==> config.mk <==
export PLATFORM = asap7
export DESIGN_NAME = fall_alert_responder
export DESIGN_NICKNAME = d
export VERILOG_FILES = /design/src/rtl/fall_alert_pkg.sv /design/src/rtl/fall_debounce.sv /design/src/rtl/fall_alert_responder.sv
export SDC_FILE = /design/constraint.sdc
export NUM_CORES = 1
export LEC_CHECK = 0
export BUFFER_PORTS_ARGS = -buffer_cell BUFx3_ASAP7_75t_R
export CAP_MARGIN = 15
export CORE_ASPECT_RATIO = 1.5
export CORE_UTILIZATION = 40
export CORNER = TC
export DETAILED_ROUTE_END_ITERATION = 12
export GPL_ROUTABILITY_DRIVEN = 1
export GPL_TIMING_DRIVEN = 0
export PLACE_DENSITY_LB_ADDON = 0.1
export SLEW_MARGIN = 10
export SYNTH_ARGS = -nofsm -noshare
export SYNTH_HDL_FRONTEND = slang
export SYNTH_SLANG_ARGS = --single-unit
==> constraint.sdc <==
# times in ps, capacitances in fF
create_clock -name clk -period 320 [get_ports clk]
set_input_delay 32 -clock clk [delete_from_list [all_inputs] [get_ports clk]]
set_output_delay 32 -clock clk [all_outputs]
set_load 5 [all_outputs]
==> src/rtl/fall_alert_pkg.sv <==
// -----------------------------------------------------------------------------
// fall_alert_pkg
// Shared types and constants for the fall alert responder.
//   state_t       : responder FSM states
//   SENSOR_W      : width of the FallingDetector sensor value
//   sensor_t      : sensor snapshot type
//   alert_word_t  : alert word layout {patient id, snapshot} for the default
//                   8-bit patient identifier
// -----------------------------------------------------------------------------
package fall_alert_pkg;

   localparam int SENSOR_W     = 8;
   localparam int DEFAULT_ID_W = 8;

   typedef logic [SENSOR_W-1:0] sensor_t;

   typedef enum logic [2:0] {
      ST_IDLE     = 3'd0,
      ST_QUALIFY  = 3'd1,
      ST_SEND     = 3'd2,
      ST_WAIT_ACK = 3'd3,
      ST_ESCALATE = 3'd4,
      ST_REARM    = 3'd5
   } state_t;

   typedef struct packed {
      logic [DEFAULT_ID_W-1:0] patient_id;
      sensor_t                 snapshot;
   } alert_word_t;

endpackage

==> src/rtl/fall_debounce.sv <==
// -----------------------------------------------------------------------------
// fall_debounce
// Counts consecutive high samples of the fall level while armed and raises a
// single-cycle qualify pulse on the DEBOUNCE_CYCLES-th consecutive high sample.
// Ports:
//   clk        in  clock, rising edge
//   rst        in  synchronous active-high reset
//   i_arm      in  counting enabled (responder idle or qualifying)
//   i_level    in  raw fallDetected level
//   o_qualify  out high on the sample that completes the debounce run
// -----------------------------------------------------------------------------
module fall_debounce #(
   parameter int DEBOUNCE_CYCLES = 4
) (
   input  logic clk,
   input  logic rst,
   input  logic i_arm,
   input  logic i_level,
   output logic o_qualify
);

   localparam int              CNT_W    = $clog2(DEBOUNCE_CYCLES + 1);
   localparam logic [CNT_W-1:0] CNT_LAST = CNT_W'(DEBOUNCE_CYCLES - 1);

   logic [CNT_W-1:0] r_count;

   // r_count holds the number of high samples already seen, so the current
   // sample completes the run when it equals DEBOUNCE_CYCLES-1. With
   // DEBOUNCE_CYCLES=1 this qualifies straight from a zero count.
   assign o_qualify = i_arm & i_level & (r_count == CNT_LAST);

   // NOTE: sequential state uses non-blocking assignments so every register
   // samples pre-edge values regardless of block ordering.
   always_ff @(posedge clk) begin
      if (rst) begin
         r_count <= '0;
      end else if (!i_arm || !i_level || o_qualify) begin
         r_count <= '0;
      end else begin
         r_count <= r_count + 1'b1;
      end
   end

endmodule

==> src/rtl/fall_alert_responder.sv <==
// -----------------------------------------------------------------------------
// fall_alert_responder
// Qualifies the FallingDetector level, latches a fall event with a sensor
// snapshot, sends one alert word over valid/ready, waits for acknowledge,
// retries on timeout and finally escalates.
// Optional feature: define FALL_ALERT_CANCEL_EN to add the cancelIn input.
// Ports:
//   clk, rst        clock / synchronous active-high reset
//   fallDetected    fall level from FallingDetector
//   fdSensorValue   sensor value, snapshotted at qualification
//   patientId       static patient identifier
//   alertValid      alert word valid (out)
//   alertReady      link accepts word on alertValid & alertReady
//   alertData       {patientId, snapshot} (out)
//   ackIn           caregiver acknowledge pulse
//   cancelIn        (FALL_ALERT_CANCEL_EN only) cancel current event
//   alarmActive     high from qualification until the event is cleared (out)
//   escalate        high while escalated (out)
//   retryCount      resends issued for the current event (out)
// -----------------------------------------------------------------------------
module fall_alert_responder
   import fall_alert_pkg::*;
#(
   parameter int DEBOUNCE_CYCLES = 4,
   parameter int ACK_TIMEOUT     = 1000,
   parameter int MAX_RETRIES     = 3,
   parameter int ID_W            = 8
) (
   input  logic                     clk,
   input  logic                     rst,
   input  logic                     fallDetected,
   input  logic [SENSOR_W-1:0]      fdSensorValue,
   input  logic [ID_W-1:0]          patientId,
   output logic                     alertValid,
   input  logic                     alertReady,
   output logic [ID_W+SENSOR_W-1:0] alertData,
   input  logic                     ackIn,
`ifdef FALL_ALERT_CANCEL_EN
   input  logic                     cancelIn,
`endif
   output logic                     alarmActive,
   output logic                     escalate,
   output logic [1:0]               retryCount
);

   localparam int               TMR_W     = $clog2(ACK_TIMEOUT);
   localparam logic [TMR_W-1:0] TMR_LAST  = TMR_W'(ACK_TIMEOUT - 1);
   localparam logic [1:0]       RETRY_MAX = 2'(MAX_RETRIES);

   state_t           r_state;
   state_t           w_next;
   logic [TMR_W-1:0] r_timer;
   logic [1:0]       r_retry;
   sensor_t          r_snapshot;
   logic [ID_W-1:0]  r_patient;

   logic w_qualify;
   logic w_handshake;
   logic w_timeout;
   logic w_cancel;       // cancel usable right now (QUALIFY / WAIT_ACK)
   logic w_cancel_send;  // cancel to apply when the SEND handshake completes

   fall_debounce #(
      .DEBOUNCE_CYCLES(DEBOUNCE_CYCLES)
   ) u_debounce (
      .clk       (clk),
      .rst       (rst),
      .i_arm     (r_state == ST_IDLE || r_state == ST_QUALIFY),
      .i_level   (fallDetected),
      .o_qualify (w_qualify)
   );

`ifdef FALL_ALERT_CANCEL_EN
   // A cancel seen during SEND is remembered and acted on once the word has
   // gone out, so the link never sees a withdrawn valid.
   logic r_cancel_pend;

   always_ff @(posedge clk) begin
      if (rst) begin
         r_cancel_pend <= 1'b0;
      end else begin
         r_cancel_pend <= (r_state == ST_SEND) & (r_cancel_pend | cancelIn);
      end
   end

   assign w_cancel      = cancelIn;
   assign w_cancel_send = cancelIn | r_cancel_pend;
`else
   assign w_cancel      = 1'b0;
   assign w_cancel_send = 1'b0;
`endif

   assign w_handshake = alertValid & alertReady;
   assign w_timeout   = (r_timer == TMR_LAST);

   // NOTE: every output of this always_comb is given a default first, so no
   // path through the case can leave it unassigned and infer a latch.
   always_comb begin
      w_next = r_state;
      case (r_state)
         ST_IDLE: begin
            if (w_qualify)         w_next = ST_SEND;
            else if (fallDetected) w_next = ST_QUALIFY;
         end
         ST_QUALIFY: begin
            if (w_cancel)           w_next = ST_REARM;
            else if (w_qualify)     w_next = ST_SEND;
            else if (!fallDetected) w_next = ST_IDLE;
         end
         ST_SEND: begin
            if (w_handshake) w_next = w_cancel_send ? ST_REARM : ST_WAIT_ACK;
         end
         ST_WAIT_ACK: begin
            // ack (or cancel, which is treated the same) beats a timeout
            if (ackIn || w_cancel) w_next = ST_REARM;
            else if (w_timeout)    w_next = (r_retry < RETRY_MAX) ? ST_SEND : ST_ESCALATE;
         end
         ST_ESCALATE: begin
            if (ackIn) w_next = ST_REARM;
         end
         ST_REARM: begin
            // one fall, one alert sequence: wait for the level to drop
            if (!fallDetected) w_next = ST_IDLE;
         end
         default: w_next = ST_IDLE;
      endcase
   end

   // NOTE: the snapshot registers are reset along with the control state so
   // alertData reads zero after reset, not a stale word from an old event.
   always_ff @(posedge clk) begin
      if (rst) begin
         r_state    <= ST_IDLE;
         r_timer    <= '0;
         r_retry    <= '0;
         r_snapshot <= '0;
         r_patient  <= '0;
      end else begin
         r_state <= w_next;

         // cleared on every exit from WAIT_ACK, so it can never wrap
         if (r_state == ST_WAIT_ACK && w_next == ST_WAIT_ACK) r_timer <= r_timer + 1'b1;
         else                                                 r_timer <= '0;

         if (w_next == ST_REARM)                              r_retry <= '0;
         else if (r_state == ST_WAIT_ACK && w_next == ST_SEND) r_retry <= r_retry + 1'b1;

         if ((r_state == ST_IDLE || r_state == ST_QUALIFY) && w_next == ST_SEND) begin
            r_snapshot <= fdSensorValue;
            r_patient  <= patientId;
         end
      end
   end

   assign alertValid  = (r_state == ST_SEND);
   assign alarmActive = (r_state == ST_SEND) || (r_state == ST_WAIT_ACK) ||
                        (r_state == ST_ESCALATE);
   assign escalate    = (r_state == ST_ESCALATE);
   assign retryCount  = r_retry;
   assign alertData   = {r_patient, r_snapshot};

endmodule

* After elaboration in Yosys (flattened, before gate mapping)
Cells that the tools add are included.
** Word-level totals
- Bits in registers :: 34
- Latch bits :: 0
- Memory bits (writable) :: 0
- Memory bits (read-only) :: 0
- Input bits :: 21
- Output and inout bits :: 21
- Word-level logic and storage cells :: 48
- Memories kept :: 0
** Operators by class
- $add $sub $neg :: 3
- $mul :: 0
- Div/mod/pow operators :: 0
- $lt $le $gt $ge :: 1
- Eq/ne operators :: 10
- Shifts and indexed selects :: 0
- Multiplexer cells :: 10
- Bitwise operators :: 4
- Reductions and logical operators :: 14
** Operators with widths (count)
- $mux W3 :: 9
- $pmux W3 S6 :: 1
- $eq A3 B2 Y1 const B :: 5
- $add A10 B1 Y10 const B :: 1
- $eq A10 B10 Y1 const B :: 1
- $eq A3 B3 Y1 const B :: 3
- $reduce_or A2 Y1 :: 3
- $logic_or A1 B1 Y1 :: 5
- $add A3 B1 Y3 const B :: 1
- $and A1 B1 Y1 :: 3
- $eq A3 B1 Y1 const B :: 1
- $logic_and A1 B1 Y1 :: 3
- $logic_not A3 Y1 :: 1
- $add A2 B1 Y2 const B :: 1
- $logic_not A1 Y1 :: 2
- $lt A2 B2 Y1 const B :: 1
- $not A1 Y1 :: 1

* Longest topological paths before layout
Gate-level depths: netlist (run 1).
- Depth in word-level cells :: 10
- Gate-level depth with buffers :: 8
- Mapped depth without buffers :: 6

* Hierarchy
A second synthesis (run 1) with hierarchy kept.
** Second synthesis, totals
- Cells, all modules :: 166
- Area total of the unflattened synthesis :: 21.987 um^2
** By module, submodules not included
- fall_alert_responder :: instances 1, cells an instance 154, area an instance 20.048 um^2, sequential area each 9.040 um^2
- fall_debounce :: instances 1, cells an instance 12, area an instance 1.939 um^2, sequential area each 0.875 um^2

* Worst setup path after synthesis (run 1)
Ideal clock, no wire load.
- Path type :: flip-flop to flip-flop
- From :: reg r_timer[0]
- To :: reg r_timer[9]
- Setup time :: 14.5 ps
- Data arrival time :: 270.0 ps
- Required time :: 305.5 ps
- Path slack :: 35.5 ps
- Stages on the path, launching flop included :: 7
- Path buffers :: 0
- Clock period less this slack :: 284.5 ps
- Cell sequence :: DFFHQNx1 -> OR4x1 -> OR3x1 -> OR3x1 -> OR2x2 -> XOR2x2 -> AND2x4
** Between the ends
- Cells in the longest elaborated chain, start to end :: 8
- Elaborated cells on any way between the ends :: 9
- Those cells by class :: add/sub (1); eq/ne (2); mux (3); bitwise (1); reduce/logical (2)
** Ends and longest elaborated chain
- from (decl) :: RTL line fall_alert_responder.sv:52 : logic [TMR_W-1:0] r_timer;
- from (signal assigned) :: RTL line fall_alert_responder.sv:142 : if (r_state == ST_WAIT_ACK && w_next == ST_WAIT_ACK) r_timer <= r_timer + 1'b1;
- $eq A10 B10 Y1 :: RTL line fall_alert_responder.sv:94 : assign w_timeout = (r_timer == TMR_LAST);
- $mux W3 :: RTL line fall_alert_responder.sv:116 : else if (w_timeout) w_next = (r_retry < RETRY_MAX) ? ST_SEND : ST_ESCALATE;
- $mux W3 :: RTL line fall_alert_responder.sv:115 : if (ackIn || w_cancel) w_next = ST_REARM;
- $pmux W3 S6 :: RTL line fall_alert_responder.sv:100 : case (r_state)
- $eq A3 B2 Y1 :: RTL line fall_alert_responder.sv:142
- $logic_and A1 B1 Y1 :: RTL line fall_alert_responder.sv:142
- $not A1 Y1 (no line)
- $reduce_or A2 Y1 (no line)
Several ways; a longest one is shown, not always the timed one.
A chain may end at the register's enable or synchronous reset.

* Worst setup path in the final report (run 1)
Same ends and word-level chain as after synthesis.

==> impl_metrics.yaml, run 1 <==
power:
  p_int_mw: 0.1720
  peakVddDrop_mv: 1.895
  seqPwrFrac: 0.581
  power_density_nw_per_um2: 7794
  switchingPower_mw: 0.04716
  p_comb_frac: 0.065
  p_leak_nw: 27.81
  clock_power_share: 0.354
  switching_share: 0.2151
global_route:
  grt_max_degree: 11
  grt_pass1_wl_um: 660
  grt_remaining_overflow: 0
  grt_pass1_vias: 1589
  grt_use_total: 0.05833
synthesis:
  ys_seq_area_frac: 0.4536
  ys_ff_latch: 34
  syn_nets: 190
  syn-mean-instance-area_sq_um: 0.1293
  netlist_area_sq_um: 21.86
  synth_cells: 169
  yosysUniqueCellTypes: 23
  yosysWarnings: 1
clock_tree:
  cts_buffer_depth: 2
  cts.sinks: 34
  clock-root-buffer: "BUFx2"
  tritoncts: "built"
  clkLatencyLatePin_ps: 51
  clk_pin_slew_ps: 31
  cts_made_buffers: 5
  htreeDepth: 2
  post_cts_resized: 0
  cts_setup_buffers: 0
  ctsHoldBuffers: 0
timing:
  worst_pin_slew_ps: 57.13
  finalCriticalPeriod_ps: 300.4
  fmax_mhz: 3329
  rsz0062_at_grt: "no"
  fin_crit_sh: 0.9388
  finalMaxSlewViolations: 0
  final-setup-viol-count: 0
  skew_ps: 4.393
  setup-tns-final_ps: 0
  holdWs_ps: 3.725
  max_slew_margin: 0.8215
  finalHoldViolCount: 0
finish:
  multiInputGateArea_sq_um: 10.26
  regArea_sq_um: 9.914
  fin_util: 0.5266
  n_antenna_cell: 0
  final_nets: 238
  drive_gt1_frac: 0.4266
  fill_cells: 316
  area_growth_pct: 28.69
worst_setup_path:
  regToRegSetupSlack_ps: 20
  critPathLaunchType: "flip-flop"
  critPathCaptureType: "flip-flop"
  critPathRequiredTime_ps: 363
  rr_worst_depth: 6
  crit_start: "r_timer[0]"
  worstPathArrival_ps: 344
  cp_slowest_stage_delay_ps: 72
  path_max_fanout: 5
  cp_slowest_cell: "DFFHQNx1"
  cp_cell_sequence: "OR4x1 -> OR3x1 -> OR3x1 -> OR2x2 -> XOR2x2 -> AND2x4"
  r2r_end: "r_timer[9]"
  worstReg2RegStart: "r_timer[0]"
  worstSetupEndpoint: "r_timer[9]"
  cp_common_cell: "OR3x1"
  critPathKind: "flip-flop to flip-flop"
die:
  die-height_um: 11.05
  fp.dieW_um: 8.035
  coreArea_sq_um: 53.41
  initial_core_util: 0.4092
  ios: 42
  row_count: 33
  dieArea_sq_um: 88.81
route:
  dr_wl_m3_um: 219
  firstDrtPassIters: 2
  drcViolationCount: 0
  dr_wl_m4_um: 25
  vias_per_cell: 5.465
  drt_iter0_drc: 31
  routedWlPerCell_um: 1.419
  vias: 1552
  ant_nets: 0
  highest_layer: "M5"
  m2_length_um: 131
  wl_um: 403
hold_path:
  min_path_type: "input port to flip-flop"
  hold_depth: 3
run_status:
  status: "finished, final reports clean"
place:
  place_hpwl_um: 326.8
  place.gp.congestion: 0.5199
  io_buffers: 41
job:
  max_cap_viol_count: 0
-- cells by family after synthesis --
family,count (synthesis),synth area share
XOR/XNOR,4,0.02935
AO/OA/AOI/OAI,29,0.1528
AND/OR/NAND/NOR,69,0.2875
buffers and inverters,33,0.07672
flip-flops,34,0.4536
-- worst min path at each step --
stage	start	to	slack, ps
global placement	rst	retryCount[1]	64
finish	rst	retryCount[1]	4
detailed placement	rst	retryCount[1]	65
CTS	rst	retryCount[1]	4
floorplan	rst	retryCount[1]	42
global route	fdSensorValue[1]	r_snapshot[1]	1
-- stage by stage --
step	cell area [sq um]	setup WS, ps	std cells	power, mW
after floorplan	21.86	35.45	169	0.1396
after global placement	27.37	24.46	276	0.1472
after detailed placement	27.37	22.46	276	0.1473
after CTS	28.12	19.93	284	0.2207
after global routing	28.12	14.58	284	0.2249
final	28.12	19.59	284	0.2192
-- worst max-delay path, delay by kind of cell, from the launching register on --
family	cells	cell delay (ps)
simple gates	5	186
flops	1	72
xor+xnor	1	34
-- cell type report --
class,count,area share
Timing Repair Buffer,41,0.1275
Inverter,26,0.04044
Clock buffer,8,0.02696
Tap cell,66,0.06843
Buffer,7,0.01918
Sequential cell,34,0.3525
Multi-Input combinational cell,102,0.3650
-- placed cells by master, fill, tap and decap left out, drive strengths merged, types with 4 or more instances in the layout --
cell type | synthesis | routed
AND2 | 8 | 8
AND3 | 16 | 16
AO21 | 4 | 4
BUF | 7 | 56
DFFHQN | 34 | 34
INV | 26 | 26
NAND2 | 22 | 22
NOR2 | 5 | 5
OA211 | 19 | 19
OR2 | 4 | 4
OR3 | 5 | 5
OR4 | 5 | 5
-- routing by layer --
layer  global-route usage  vias to the layer above
M4                0.02381                       32
M5                0.03407                        0
M2                0.09544                      794
M1                      -                      659
M7                      0                        -
M3                 0.1315                       67
M6                      0                        0
-- cell usage after synthesis (all sizes together) --
cell type | instances | area [sq um]
OR3 | 5 | 0.4374
OR2 | 4 | 0.3499
AOI21 | 1 | 0.1166
INV | 26 | 1.137
NOR2 | 5 | 0.4374
NAND3 | 1 | 0.1604
OAI21 | 2 | 0.2333
AO21 | 4 | 0.3499
AND3 | 16 | 1.400
BUF | 7 | 0.5395
OA21 | 1 | 0.1021
XOR2 | 3 | 0.4811
AOI211 | 1 | 0.1750
AND2 | 8 | 0.7582
AND4 | 3 | 0.3062
XNOR2 | 1 | 0.1604
OA211 | 19 | 2.216
NAND2 | 22 | 1.925
OR4 | 5 | 0.5103
DFFHQN | 34 | 9.914
AO33 | 1 | 0.1458
-- sequential cells by signal, indices dropped and copies added, names as in the netlist --
| register | count |
|---|---|
| retryCount | 2 |
| r_patient | 8 |
| r_state | 3 |
| r_snapshot | 8 |
| u_debounce.r_count | 3 |
| r_timer | 10 |
-- power by group through the flow --
stage,clock network (mW),registers [mW],logic (mW)
after floorplan,0,0.133,0.00680
after global placement,0,0.133,0.0142
after detailed placement,0,0.133,0.0143
after CTS,0.0789,0.127,0.0144
after global routing,0.0825,0.127,0.0150
final,0.0775,0.127,0.0143
Note: power is estimated with default switching activity, not from simulation.
==> run 2, diff against run 1 <==
==> constraint.sdc (replaced) <==
# times in ps, capacitances in fF
create_clock -name clk -period 300 [get_ports clk]
set_input_delay 30 -clock clk [delete_from_list [all_inputs] [get_ports clk]]
set_output_delay 30 -clock clk [all_outputs]
set_load 5 [all_outputs]
==> impl_metrics.yaml, run 2 (synthesis gave the netlist of run 1 again) <==
run_status:
  status: "finished, final reports clean"
route:
  drcViolationCount: 0
  vias_per_cell: 5.486
  firstDrtPassIters: 2
  vias: 1602
  drt_iter0_drc: 34
  dr_wl_m3_um: 222
  dr_wl_m4_um: 24
  ant_nets: 0
  wl_um: 408
  routedWlPerCell_um: 1.397
  m2_length_um: 135
place:
  placed_cell_area_sq_um: 27.37
  place_hpwl_um: 326.8
  place.gp.congestion: 0.5199
  io_buffers: 41
timing:
  setup-tns-final_ps: 0
  finalCriticalPeriod_ps: 293.7
  fmax_mhz: 3405
  rsz0062_at_grt: "no"
  finalHoldViolCount: 0
  finalMaxSlewViolations: 0
  skew_ps: 4.426
  fin_crit_sh: 0.9789
  final-setup-viol-count: 0
  max_slew_margin: 0.8215
  worst_pin_slew_ps: 57.13
die:
  row_count: 33
  die-height_um: 11.05
  ios: 42
  fp.dieW_um: 8.035
  dieArea_sq_um: 88.81
  initial_core_util: 0.4092
  coreArea_sq_um: 53.41
finish:
  area_growth_pct: 31.62
  fin_area_sq_um: 28.77
  largest_reg_flops: 10
  top_regs: "r_timer x10, r_patient x8, r_snapshot x8"
  fin_util: 0.5386
  drive_gt1_frac: 0.4469
  n_antenna_cell: 0
  top_register: "r_timer"
  layout_commonest_cell: "BUFx3"
  layout_common_cells: "BUFx3, DFFHQNx1, INVx1, NAND2x1, OA211x2"
  final_nets: 246
clock_tree:
  cts.sinks: 34
  tritoncts: "built"
  cts_made_buffers: 5
  clock-root-buffer: "BUFx2"
  cts_buffer_depth: 2
  clk_pin_slew_ps: 31
  clkLatencyLatePin_ps: 51
  htreeDepth: 2
global_route:
  grt_pass1_vias: 1599
  grt_use_total: 0.05857
  grt_remaining_overflow: 0
  grt_pass1_wl_um: 662
  grt_max_degree: 11
worst_setup_path:
  cp_top_family: "simple AND/OR/NAND/NOR gates"
  worstSetupEndpoint: "r_timer[9]"
  cp_slowest_stage_delay_ps: 66
  critPathBufInv: 0
  critPathKind: "flip-flop to flip-flop"
  cp_slowest_cell: "DFFHQNx1"
  crit_start: "r_timer[2]"
  worstPathArrival_ps: 337
  worstReg2RegStart: "r_timer[2]"
  regToRegSetupSlack_ps: 6
  path_depth: 6
  critPathLaunchType: "flip-flop"
  r2r_end: "r_timer[9]"
  critPathCaptureType: "flip-flop"
  critPathRequiredTime_ps: 343
  path_max_fanout: 4
  cp_common_cell: "OR3x1"
  cp_cell_sequence: "OR4x1 -> OR3x1 -> OR3x1 -> OR2x2 -> XOR2x2 -> AND2x4"
  rr_worst_depth: 6
job:
  max_cap_viol_count: 0
power:
  power_density_nw_per_um2: 8168
  peakVddDrop_mv: 2.023
  p_leak_nw: 28.91
hold_path:
  min_path_type: "input port to flip-flop"
run 2: cell types whose count changed in the layout (fill, tap and decap cells not counted):
cell | before | now
BUFx2 | 11 | 15
BUFx3 | 43 | 47
run 2: final cells by class:
| class | count | area (sq um) |
|---|---|---|
| timing repair buffer | 49 | 4.228 |
| fill | 317 | 24.64 |
| buffer | 7 | 0.5395 |
| sequential | 34 | 9.914 |
| tap | 66 | 1.925 |
| clock buffer | 8 | 0.7582 |
| multi-input combinational | 102 | 10.26 |
| inverter | 26 | 1.137 |
run 2: how the worst min path moves through the flow:
stage,slack [ps],start,depth (start not counted),end
final,2,rst,3,retryCount[1]
after global routing,0.6,fdSensorValue[5],2,r_snapshot[5]
after CTS,2,rst,3,retryCount[1]
after detailed placement,63,rst,3,retryCount[1]
after global placement,62,rst,3,retryCount[1]
after floorplan,40,rst,2,retryCount[1]
run 2: tightest hold or removal path: cells and delay by family:
family,cells,cell delay (ps)
buffers and inverters,1,15
AO/OA/AOI/OAI,2,26
run 2: metal layers:
layer	vias up	part of all wire	track usage
M4	32	0.059	0.02381
M1	675	-	-
M7	-	0	0
M5	0	0.064	0.03407
M6	0	0	0
M2	824	0.33	0.09544
M3	71	0.54	0.1325
run 2: what timing repair did:
item / in CTS / in global routing
endpoints found under the hold margin: 0 / 4
resized for setup: 0 / 0
cloned: 0 / 0
setup buffers: 1 / 3
hold buffers: 0 / 4
setup endpoints to repair: 1 / 1
run 2: stage by stage:
stage	hold slack, ps	cells	setup slack, ps	total power [mW]
2_1_floorplan	40.46	169	15.45	0.1489
3_3_place_gp	62.23	276	4.464	0.1570
3_5_place_dp	62.87	276	2.462	0.1571
4_1_cts	1.822	285	2.939	0.2354
5_1_grt	0.5537	292	0.9435	0.2411
6_report	1.670	292	6.337	0.2350
run 2: where the power goes:
| group | total, mW | internal, mW | leakage [nW] | switching (mW) |
|---|---|---|---|---|
| Combinational | 0.0161 | 0.00954 | 20.6 | 0.00656 |
| Clock | 0.0829 | 0.0401 | 0.853 | 0.0428 |
| Sequential | 0.136 | 0.134 | 7.45 | 0.00140 |
